File: config.mk
export PLATFORM = ihp-sg13g2
export DESIGN_NAME = adc_touch_reader
export DESIGN_NICKNAME = d
export VERILOG_FILES = /design/src/rtl/touch_pkg.sv /design/src/rtl/touch_spi_xfer.sv /design/src/rtl/adc_touch_reader.sv
export SDC_FILE = /design/constraint.sdc
export NUM_CORES = 1
export LEC_CHECK = 0
export BUFFER_PORTS_ARGS = -buffer_cell sg13g2_buf_2
export CORE_ASPECT_RATIO = 1.5
export CORE_UTILIZATION = 30
export DETAILED_ROUTE_END_ITERATION = 8
export PLACE_DENSITY_LB_ADDON = 0.3
export SLEW_MARGIN = 10
export SYNTH_ARGS = -nofsm -noshare
export SYNTH_HDL_FRONTEND = slang
export SYNTH_SLANG_ARGS = --single-unit
File: constraint.sdc
create_clock -name CLK -period 2.4 [get_ports CLK]
set_input_delay 0 -clock CLK [delete_from_list [all_inputs] [get_ports CLK]]
set_output_delay 0 -clock CLK [all_outputs]
set_load 0.005 [all_outputs]
File: src/rtl/touch_pkg.sv
`default_nettype none
// ============================================================================
// Module      : touch_pkg
// Description : Shared types and constants for the resistive-touch ADC reader.
// Revision    : 1.0 - initial release
// ============================================================================
package touch_pkg;

    typedef enum logic [2:0] {
        IDLE   = 3'd0,
        XFER_X = 3'd1,
        GAP    = 3'd2,
        XFER_Y = 3'd3,
        UPDATE = 3'd4,
        HOLD   = 3'd5
    } touch_state_t;

    localparam logic [7:0] CMD_X      = 8'h92;
    localparam logic [7:0] CMD_Y      = 8'hD2;
    localparam int         XFER_BITS  = 24;
    localparam int         DATA_FIRST = 10;
    localparam int         DATA_LAST  = 21;
    localparam int         DATA_W     = 12;

    // rise_idx is the 0-based DCLK rising-edge number within a transfer
    function automatic logic is_data_edge(input logic [4:0] rise_idx);
        return (rise_idx >= 5'(DATA_FIRST - 1)) && (rise_idx <= 5'(DATA_LAST - 1));
    endfunction

endpackage
`default_nettype wire

File: src/rtl/touch_spi_xfer.sv
`default_nettype none
// ============================================================================
// Module      : touch_spi_xfer
// Description : One 24-DCLK command/response frame to the touch ADC.
// Revision    : 1.0 - initial release
// ============================================================================
module touch_spi_xfer
    import touch_pkg::*;
#(
    parameter int CLK_DIV = 25
) (
    input  logic              clk,
    input  logic              rst_n,
    input  logic              i_start,
    input  logic [7:0]        i_cmd,
    input  logic              i_dout,
    output logic              o_done,
    output logic [DATA_W-1:0] o_data,
    output logic              o_dclk,
    output logic              o_din,
    output logic              o_cs_n
);

    localparam int c_DIV_W  = (CLK_DIV > 1) ? $clog2(CLK_DIV) : 1;
    localparam int c_HALF_W = $clog2(2 * XFER_BITS);

    localparam logic [c_DIV_W-1:0]  c_DIV_LAST  = c_DIV_W'(CLK_DIV - 1);
    localparam logic [c_HALF_W-1:0] c_HALF_LAST = c_HALF_W'(2 * XFER_BITS - 1);

    logic                r_run;
    logic [c_DIV_W-1:0]  r_div;
    logic [c_HALF_W-1:0] r_half;
    logic                r_dclk;
    logic                r_din;
    logic                r_cs_n;
    logic [7:0]          r_cmd_sr;
    logic [DATA_W-1:0]   r_data_sr;

    logic w_tick;
    logic w_last;
    logic w_sample;

    assign w_tick   = r_run && (r_div == c_DIV_LAST);
    assign w_last   = w_tick && (r_half == c_HALF_LAST);
    assign w_sample = is_data_edge(r_half[c_HALF_W-1:1]);

    always_ff @(posedge clk or negedge rst_n) begin
        if (!rst_n) begin
            r_run     <= 1'b0;
            r_div     <= '0;
            r_half    <= '0;
            r_dclk    <= 1'b0;
            r_din     <= 1'b0;
            r_cs_n    <= 1'b1;
            r_cmd_sr  <= '0;
            r_data_sr <= '0;
        end else if (i_start && !r_run) begin
            r_run     <= 1'b1;
            r_div     <= '0;
            r_half    <= '0;
            r_dclk    <= 1'b0;
            r_cs_n    <= 1'b0;
            r_din     <= i_cmd[7];
            r_cmd_sr  <= {i_cmd[6:0], 1'b0};
            r_data_sr <= '0;
        end else if (r_run) begin
            if (w_tick) begin
                r_div <= '0;
                if (w_last) begin
                    // 24th falling edge: close the frame instead of toggling
                    r_run  <= 1'b0;
                    r_half <= '0;
                    r_dclk <= 1'b0;
                    r_din  <= 1'b0;
                    r_cs_n <= 1'b1;
                end else begin
                    r_half <= r_half + 1'b1;
                    r_dclk <= ~r_dclk;
                    if (!r_dclk) begin
                        if (w_sample) begin
                            r_data_sr <= {r_data_sr[DATA_W-2:0], i_dout};
                        end
                    end else begin
                        // zeros shift in behind the command, so DIN idles low after bit 8
                        r_din    <= r_cmd_sr[7];
                        r_cmd_sr <= {r_cmd_sr[6:0], 1'b0};
                    end
                end
            end else begin
                r_div <= r_div + 1'b1;
            end
        end
    end

    assign o_done = w_last;
    assign o_data = r_data_sr;
    assign o_dclk = r_dclk;
    assign o_din  = r_din;
    assign o_cs_n = r_cs_n;

endmodule
`default_nettype wire

File: src/rtl/adc_touch_reader.sv
`default_nettype none
// ============================================================================
// Module      : adc_touch_reader
// Description : Reads an X/Y pair from the touch ADC while the pen is down.
// Revision    : 1.0 - initial release
// ============================================================================
module adc_touch_reader
    import touch_pkg::*;
#(
    parameter int CLK_DIV = 25,
    parameter int HOLDOFF = 50000
) (
    input  logic              CLK,
    input  logic              RST_n,
    input  logic              ADC_PENIRQ_n,
    input  logic              ADC_DOUT,
    output logic              ADC_DCLK,
    output logic              ADC_DIN,
    output logic              ADC_CS_n,
    output logic [DATA_W-1:0] X_COORD,
    output logic [DATA_W-1:0] Y_COORD,
    output logic              NEW_COORD
);

    localparam int c_WAIT_MAX = (HOLDOFF > CLK_DIV) ? HOLDOFF : CLK_DIV;
    localparam int c_WAIT_W   = $clog2(c_WAIT_MAX + 1);

    localparam logic [c_WAIT_W-1:0] c_GAP_LAST  = c_WAIT_W'(CLK_DIV - 1);
    localparam logic [c_WAIT_W-1:0] c_HOLD_LAST = c_WAIT_W'(HOLDOFF - 1);

    logic                r_pen_meta;
    logic                r_pen_sync;
    touch_state_t        r_state;
    logic [c_WAIT_W-1:0] r_wait;
    logic [DATA_W-1:0]   r_x_cap;
    logic [DATA_W-1:0]   r_x_coord;
    logic [DATA_W-1:0]   r_y_coord;
    logic                r_new_coord;

    logic              w_start;
    logic [7:0]        w_cmd;
    logic              w_done;
    logic [DATA_W-1:0] w_data;

    // Pen-down flag is asynchronous to CLK; resets to "pen up"
    always_ff @(posedge CLK or negedge RST_n) begin
        if (!RST_n) begin
            r_pen_meta <= 1'b1;
            r_pen_sync <= 1'b1;
        end else begin
            r_pen_meta <= ADC_PENIRQ_n;
            r_pen_sync <= r_pen_meta;
        end
    end

    // The engine starts on the same edge the FSM enters a transfer state
    assign w_start = ((r_state == IDLE) && !r_pen_sync) ||
                     ((r_state == GAP) && (r_wait == c_GAP_LAST));
    assign w_cmd   = (r_state == GAP) ? CMD_Y : CMD_X;

    touch_spi_xfer #(
        .CLK_DIV (CLK_DIV)
    ) u_xfer (
        .clk     (CLK),
        .rst_n   (RST_n),
        .i_start (w_start),
        .i_cmd   (w_cmd),
        .i_dout  (ADC_DOUT),
        .o_done  (w_done),
        .o_data  (w_data),
        .o_dclk  (ADC_DCLK),
        .o_din   (ADC_DIN),
        .o_cs_n  (ADC_CS_n)
    );

    always_ff @(posedge CLK or negedge RST_n) begin
        if (!RST_n) begin
            r_state     <= IDLE;
            r_wait      <= '0;
            r_x_cap     <= '0;
            r_x_coord   <= '0;
            r_y_coord   <= '0;
            r_new_coord <= 1'b0;
        end else begin
            r_new_coord <= 1'b0;
            case (r_state)
                IDLE: begin
                    if (!r_pen_sync) begin
                        r_state <= XFER_X;
                    end
                end
                XFER_X: begin
                    if (w_done) begin
                        r_x_cap <= w_data;
                        r_wait  <= '0;
                        r_state <= GAP;
                    end
                end
                GAP: begin
                    if (r_wait == c_GAP_LAST) begin
                        r_wait  <= '0;
                        r_state <= XFER_Y;
                    end else begin
                        r_wait <= r_wait + 1'b1;
                    end
                end
                XFER_Y: begin
                    // Both coordinates change together so no half-updated pair is ever visible
                    if (w_done) begin
                        r_x_coord   <= r_x_cap;
                        r_y_coord   <= w_data;
                        r_new_coord <= 1'b1;
                        r_state     <= UPDATE;
                    end
                end
                UPDATE: begin
                    r_wait  <= '0;
                    r_state <= HOLD;
                end
                HOLD: begin
                    if (r_wait == c_HOLD_LAST) begin
                        r_wait  <= '0;
                        r_state <= IDLE;
                    end else begin
                        r_wait <= r_wait + 1'b1;
                    end
                end
                default: begin
                    r_wait  <= '0;
                    r_state <= IDLE;
                end
            endcase
        end
    end

    assign X_COORD   = r_x_coord;
    assign Y_COORD   = r_y_coord;
    assign NEW_COORD = r_new_coord;

endmodule
`default_nettype wire

==> metrics.cfg, run 1 <==
[layout]
num-nets-final=468
drive_gt1_share_pct=13.3
insertedDiodeCount=0
post-route-cell-area_um2=8960
area_delta_synth_final_pct=14.7
fill_cells=1575

[logic_synthesis]
synth.largest_area_cell=dfrbpq_1
syn-cell-area_um2=7810
seq_area_frac_synth_pct=57.0
synth.most_common_cell=dfrbpq_1
syn_avg_cell_area_um2=19.7
yosys.area.top_type_share_pct=57.0
ys_top_cells_by_area=dfrbpq_1 57%, mux2_1 10%, a21oi_1 3.1%
netlist_instances=396
syn_nets=400
ys_warn_count=1
ys_top_cells_by_count=91 x dfrbpq_1, 43 x mux2_1, 27 x a21oi_1
synth_top_flop_cell=dfrbpq_1
ys_types=34
ys_ff_latch=91

[placement]
place_congestion=0.487
placed_cell_area_um2=8140
dp_slack_ns=0.772
hpwl_um=9500
io_buffers=31

[cts]
cts-root-buf=buf_8
cts-htree-levels=4
cts.sinks=91
clk_latency_ns=0.29
postCtsSetupBuffers=0
clk_pin_slew_ns=0.03
cts_tree=built
cts_buffers=17
clockBufferDepth=2

[detailed_routing]
drt_first_pass_iters=4
vias=3062
post_drt_wl_per_cell_um=27.0
vias_per_cell=6.56
drtAntennaViolNets=0
drc_errors=0
drt_iter0_drc=127
finalWirelength_um=12600

[global_route]
grtUsageTotal_pct=4.56
grt_pass1_vias=3103
overflow=0
grt_pass1_wl_um=20300
antenna_found_initial=0
grt_max_degree=17

[sta]
fin_crit_sh_pct=67.1
rsz0062_at_grt=no
setup_violations=0
fin_worst_skew_ns=0.00291
maxSlewHeadroom_pct=81.6
slew_viol_final=0
period_needed_ns=1.61
setup_tns_ns=0
drv_fanout=1
finalWorstSetupSlack_ns=0.789
hold_violations=0
fmax_ghz=0.621
tightest_slew_ns=0.461

[floorplanning]
pin_count=32
die_x_um=167
rows=51
dieArea_um2=38800
taps=0
core_um2=25400
dieHeight_um=233
initial_core_util_pct=30.8

[setup_path]
max_stage_delay_ns=0.27
required_ns=2.56
start_kind=flip-flop
cpMaxStageDelayCell=a21oi_1
crit_arrival_ns=1.77
crit_chain=nor2b_2 -> and3_1 -> buf_1 -> a21oi_1 -> buf_1 -> or3_1 -> a21oi_1
end_kind=flip-flop
critPathKind=flip-flop to flip-flop
crit_fanout=8

[job]
cap_viol_max_count=0

[power_and_ir_drop]
power_density_nw_per_um2=438
leakage_uw=1.08
total_power_uw=3920
irDropWorstVdd_mv=4.08

[hold_path]
hp-class=primary input to flip-flop

[status]
outcome=complete, but fails checks
violations=max-fanout violations

-- cell families (layout without fill, tap and decap cells) --
group                     after synthesis  after routing  share of synthesized area (%)
AOI/OAI and AO/OA                      61             61                           7.61
DFF                                    91             91                           57.0
and+or+nand+nor                       157            157                           19.5
muxes                                  45             45                           10.5
buffers and inverters                  32            103                           3.53
xor gates and xnor gates               10             10                           1.86
-- through the flow --
stage | util [%] | hold WS, ns | instances
finish | 35.3 | 0.181 | 467
global route | 35.3 | 0.182 | 467
CTS | 35.3 | 0.172 | 467
detailed placement | 32.1 | 0.123 | 442
global placement | 32.1 | 0.119 | 442
floorplan | - | 0.0508 | 396
-- flip-flops by register name, indices dropped and copies added, names as in the netlist --
signal,cells
r_x_cap,12
u_xfer.r_cmd_sr,6
u_xfer.r_run,1
u_xfer.o_cs_n,1
r_pen_meta,1
Y_COORD,12
r_state,3
X_COORD,12
u_xfer.r_div,5
r_pen_sync,1
u_xfer.o_data,12
u_xfer.o_dclk,1
r_wait,16
u_xfer.r_half,6
NEW_COORD,1
u_xfer.o_din,1
-- cell usage in the layout, fill, tap and decap left out, types with 3 or more instances in the layout --
cell / synthesis / final
buf_1: 5 / 33
dfrbpq_1: 91 / 91
inv_1: 14 / 19
nand2b_1: 14 / 14
or3_1: 10 / 10
and2_1: 12 / 12
nor4_1: 5 / 5
nand4_1: 11 / 11
nand2_1: 24 / 24
a22oi_1: 5 / 5
nand3_1: 16 / 16
buf_16: 0 / 16
o21ai_1: 20 / 20
a21o_1: 9 / 9
buf_2: 8 / 31
dlygate4sd3_1: 0 / 3
nor2_1: 21 / 21
nor2b_1: 6 / 6
mux2_1: 43 / 43
and3_1: 8 / 8
a21oi_1: 27 / 27
nor2b_2: 5 / 5
xnor2_1: 3 / 3
xor2_1: 7 / 7
nor3_1: 12 / 12
-- cell type report --
class,count,area (µm²),area share (%)
clock buffers,17,749,8.36
clock inverters,5,27.2,0.304
inverters,14,76.2,0.850
multi-input cells,273,3080,34.4
flip-flops and latches,91,4460,49.7
repair buffers,67,570,6.36
-- metal layers --
metal | part of all wire (%) | vias up | wire length (µm) | GRT usage [%]
Metal2 | 54 | 1405 | 6850 | 11.9
Metal5 | 0 | - | 0 | 0
Metal1 | - | 1602 | - | -
Metal4 | 3.1 | 0 | 386 | 0.0937
Metal3 | 43 | 55 | 5390 | 6.81
-- critical path: cells and delay by family, from the launching register on --
family / cells / cell delay, ns
simple gates: 3 / 0.54
buf+inv: 2 / 0.39
flops: 1 / 0.21
compound gates: 2 / 0.35
-- where the power goes --
group	internal [µW]	switching (µW)
Sequential	2190	66.8
Combinational	110	91.8
Clock	1000	462
Total	3300	621
-- worst paths after layout --
kind | start | slack [ns] | cells after the start | to
min reg2reg | r_pen_meta | 0.20 | 0 | r_pen_sync
max | u_xfer.r_div[3] | 0.79 | 7 | r_wait[15]
max reg2reg | u_xfer.r_div[3] | 0.79 | 7 | r_wait[15]
min in group asynchronous | RST_n | 0.28 | 2 | u_xfer.r_half[5]
max in group asynchronous | RST_n | 1.38 | 5 | u_xfer.r_div[1]
min | ADC_PENIRQ_n | 0.18 | 3 | r_pen_meta
-- what timing repair did --
item | 4_1_cts | 5_1_grt
resized for setup | 0 | 0
hold buffers | 3 | 0
hold endpoints to repair | 4 | 0
No activity file was read; power rests on OpenSTA's default activity.
==> inputs of run 2 (changes only) <==
--- a/config.mk
+++ b/config.mk
@@ -5,6 +5,7 @@
 export SDC_FILE = /design/constraint.sdc
 export NUM_CORES = 1
 export LEC_CHECK = 0
+export ABC_AREA = 1
 export BUFFER_PORTS_ARGS = -buffer_cell sg13g2_buf_2
 export CORE_ASPECT_RATIO = 1.5
 export CORE_UTILIZATION = 30
==> constraint.sdc (replaced) <==
create_clock -name CLK -period 1.65 [get_ports CLK]
set_input_delay 0 -clock CLK [delete_from_list [all_inputs] [get_ports CLK]]
set_output_delay 0 -clock CLK [all_outputs]
set_load 0.005 [all_outputs]
==> run 2 against run 1 <==
The flow still finishes with violations (max-fanout violations). Global-route usage up 0.25 points. Critical path type unchanged. Critical path depth up 4. Via count up 8.2%. Critical endpoint is now u_xfer.o_din. Non-clock buffer count rose by 27.
==> metrics.cfg, run 2 <==
[floorplanning]
initial_core_util_pct=30.4
die_x_um=165
core_um2=25000
dieArea_um2=37900
dieHeight_um=230
pin_count=32
taps=0
rows=51

[layout]
post-route-cell-area_um2=9130
top_register=r_wait
final_cell_mix=91 x dfrbpq_1, 85 x nand2_1, 59 x nor2_1
final_common_cell=dfrbpq_1
area_delta_synth_final_pct=20.2
finish.cell_count_without_fillers=572
num-nets-final=573
largest_register_ffs=16
insertedDiodeCount=0
drive_gt1_share_pct=13.8

[logic_synthesis]
seq_area_frac_synth_pct=58.7
syn-cell-area_um2=7600
synth.most_common_cell=dfrbpq_1
ys_top_cells_by_count=91 x dfrbpq_1, 86 x nand2_1, 59 x nor2_1
ys_types=26
ys_top_cells_by_area=dfrbpq_1 59%, nand2_1 8.2%, nor2_1 5.6%
syn_nets=471
synth_top_flop_cell=dfrbpq_1
synth.largest_area_cell=dfrbpq_1
netlist_instances=467
syn_avg_cell_area_um2=16.3
ys_ff_latch=91
yosys.area.top_type_share_pct=58.7
ys_warn_count=1

[setup_path]
cpMaxStageDelayCell=dfrbpq_1
start_kind=flip-flop
end_kind=flip-flop
max_stage_delay_ns=0.21
crit_chain=inv_1 -> nand4_1 -> nor3_1 -> nand2_1 -> o21ai_1 -> nand2_2 -> buf_2 -> buf_1 -> nand3_1 -> nand2_1 -> o21ai_1
crit_fanout=7
reg2reg_slack_ns=0.15
critPathKind=flip-flop to flip-flop
crit_arrival_ns=1.66
required_ns=1.81

[global_route]
overflow=0
antenna_found_initial=0
grt_max_degree=17
grt_pass1_vias=3515
grtUsageTotal_pct=4.81
grt_pass1_wl_um=21100

[detailed_routing]
finalWirelength_um=12700
drt_first_pass_iters=4
post_drt_wl_per_cell_um=22.1
drt_iter0_drc=122
vias_per_cell=5.79
drtAntennaViolNets=0
vias=3314
drc_errors=0

[cts]
cts-htree-levels=4
cts-root-buf=buf_8
cts_buffers=17
cts.sinks=91
clockBufferDepth=2
clk_latency_ns=0.29
cts_tree=built
clk_pin_slew_ns=0.03
postCtsSetupBuffers=0

[sta]
rsz0062_at_grt=yes
fin_worst_skew_ns=0.00542
drv_fanout=1
setup_violations=0
fin_crit_sh_pct=90.9
hold_violations=0
maxSlewHeadroom_pct=91.0
period_needed_ns=1.50
fmax_ghz=0.667
slew_viol_final=0
tightest_slew_ns=0.225

[placement]
io_buffers=31
placed_cell_area_um2=8290
place_congestion=0.460
place_inst=547
hpwl_um=9910

[power_and_ir_drop]
irDropWorstVdd_mv=9.60
leakage_uw=1.04
power_density_nw_per_um2=693

[status]
violations=max-fanout violations
outcome=complete, but fails checks

[job]
cap_viol_max_count=0

[hold_path]
hp-class=primary input to flip-flop

-- run 2: cell count changes in the layout (fill, tap and decap cells not counted), moves of 12 or more --
| cell | previous run | this run |
|---|---|---|
| nand2_1 | 24 | 85 |
| and2_1 | 12 | 0 |
| nand3_1 | 16 | 34 |
| nor2_1 | 21 | 59 |
| inv_1 | 19 | 58 |
| mux2_1 | 43 | 12 |
| buf_1 | 33 | 46 |
-- run 2: worst paths after layout --
kind | start | end | cells past startpoint
max | r_wait[6] | u_xfer.o_din | 11
min | ADC_PENIRQ_n | r_pen_meta | 3
min in group asynchronous | RST_n | u_xfer.o_data[10] | 2
max in group asynchronous | RST_n | u_xfer.r_half[1] | 4
max reg2reg | r_wait[6] | u_xfer.o_din | 11
min reg2reg | r_pen_meta | r_pen_sync | 0
-- run 2: where the power goes --
| group | total, µW | internal [µW] | switching, µW |
|---|---|---|---|
| clock | 2120 | 1460 | 659 |
| combinational | 803 | 299 | 504 |
| sequential | 3410 | 3310 | 99.9 |
| total | 6330 | 5070 | 1260 |
-- run 2: logic make-up (layout without fill, tap and decap cells) --
logic type / after synthesis / count (layout) / synth area share, %
buf+inv: 70 / 175 / 5.61
compound gates: 57 / 57 / 7.19
xor+xnor: 2 / 2 / 0.382
simple gates: 235 / 235 / 25.3
flops: 91 / 91 / 58.7
mux: 12 / 12 / 2.87
-- run 2: what timing repair did --
action	in CTS	in global routing
resized for setup	0	5
hold endpoints to repair	4	0
hold buffers	3	0
endpoints found under the setup margin	0	18
-- run 2: routing by layer --
| metal | global-route usage (%) | up-vias | wire, µm |
|---|---|---|---|
| Metal1 | - | 1808 | - |
| Metal2 | 12.5 | 1470 | 7060 |
| Metal3 | 7.23 | 36 | 5390 |
| Metal4 | 0 | 0 | 196 |
| Metal5 | 0 | - | 0 |
-- run 2: area by class of cell --
type / instances / area, µm²
clock buffer: 17 / 749
clock inverter: 5 / 27.2
fill: 1597 / 15900
inverter: 59 / 332
multi-input combinational: 306 / 2720
sequential: 91 / 4460
timing repair buffer: 94 / 846
-- run 2: critical path, delay by kind of cell (launching register included) --
kind / cells / cell delay (ns)
AO/OA/AOI/OAI: 2 / 0.28
buffers and inverters: 3 / 0.32
flip-flops: 1 / 0.21
AND/OR/NAND/NOR: 6 / 0.55
-- run 2: through the flow --
step	setup TNS, ns	power (µW)	worst slack (ns)	utilization (%)	hold WS [ns]
2_1_floorplan	0	3930	0.262	-	0.0508
3_3_place_gp	0	4230	0.111	33.2	0.114
3_5_place_dp	0	4240	0.0669	33.2	0.121
4_1_cts	0	6380	0.0515	36.5	0.170
5_1_grt	-0.00463	6590	-0.00463	36.5	0.173
6_report	0	6330	0.150	36.5	0.183
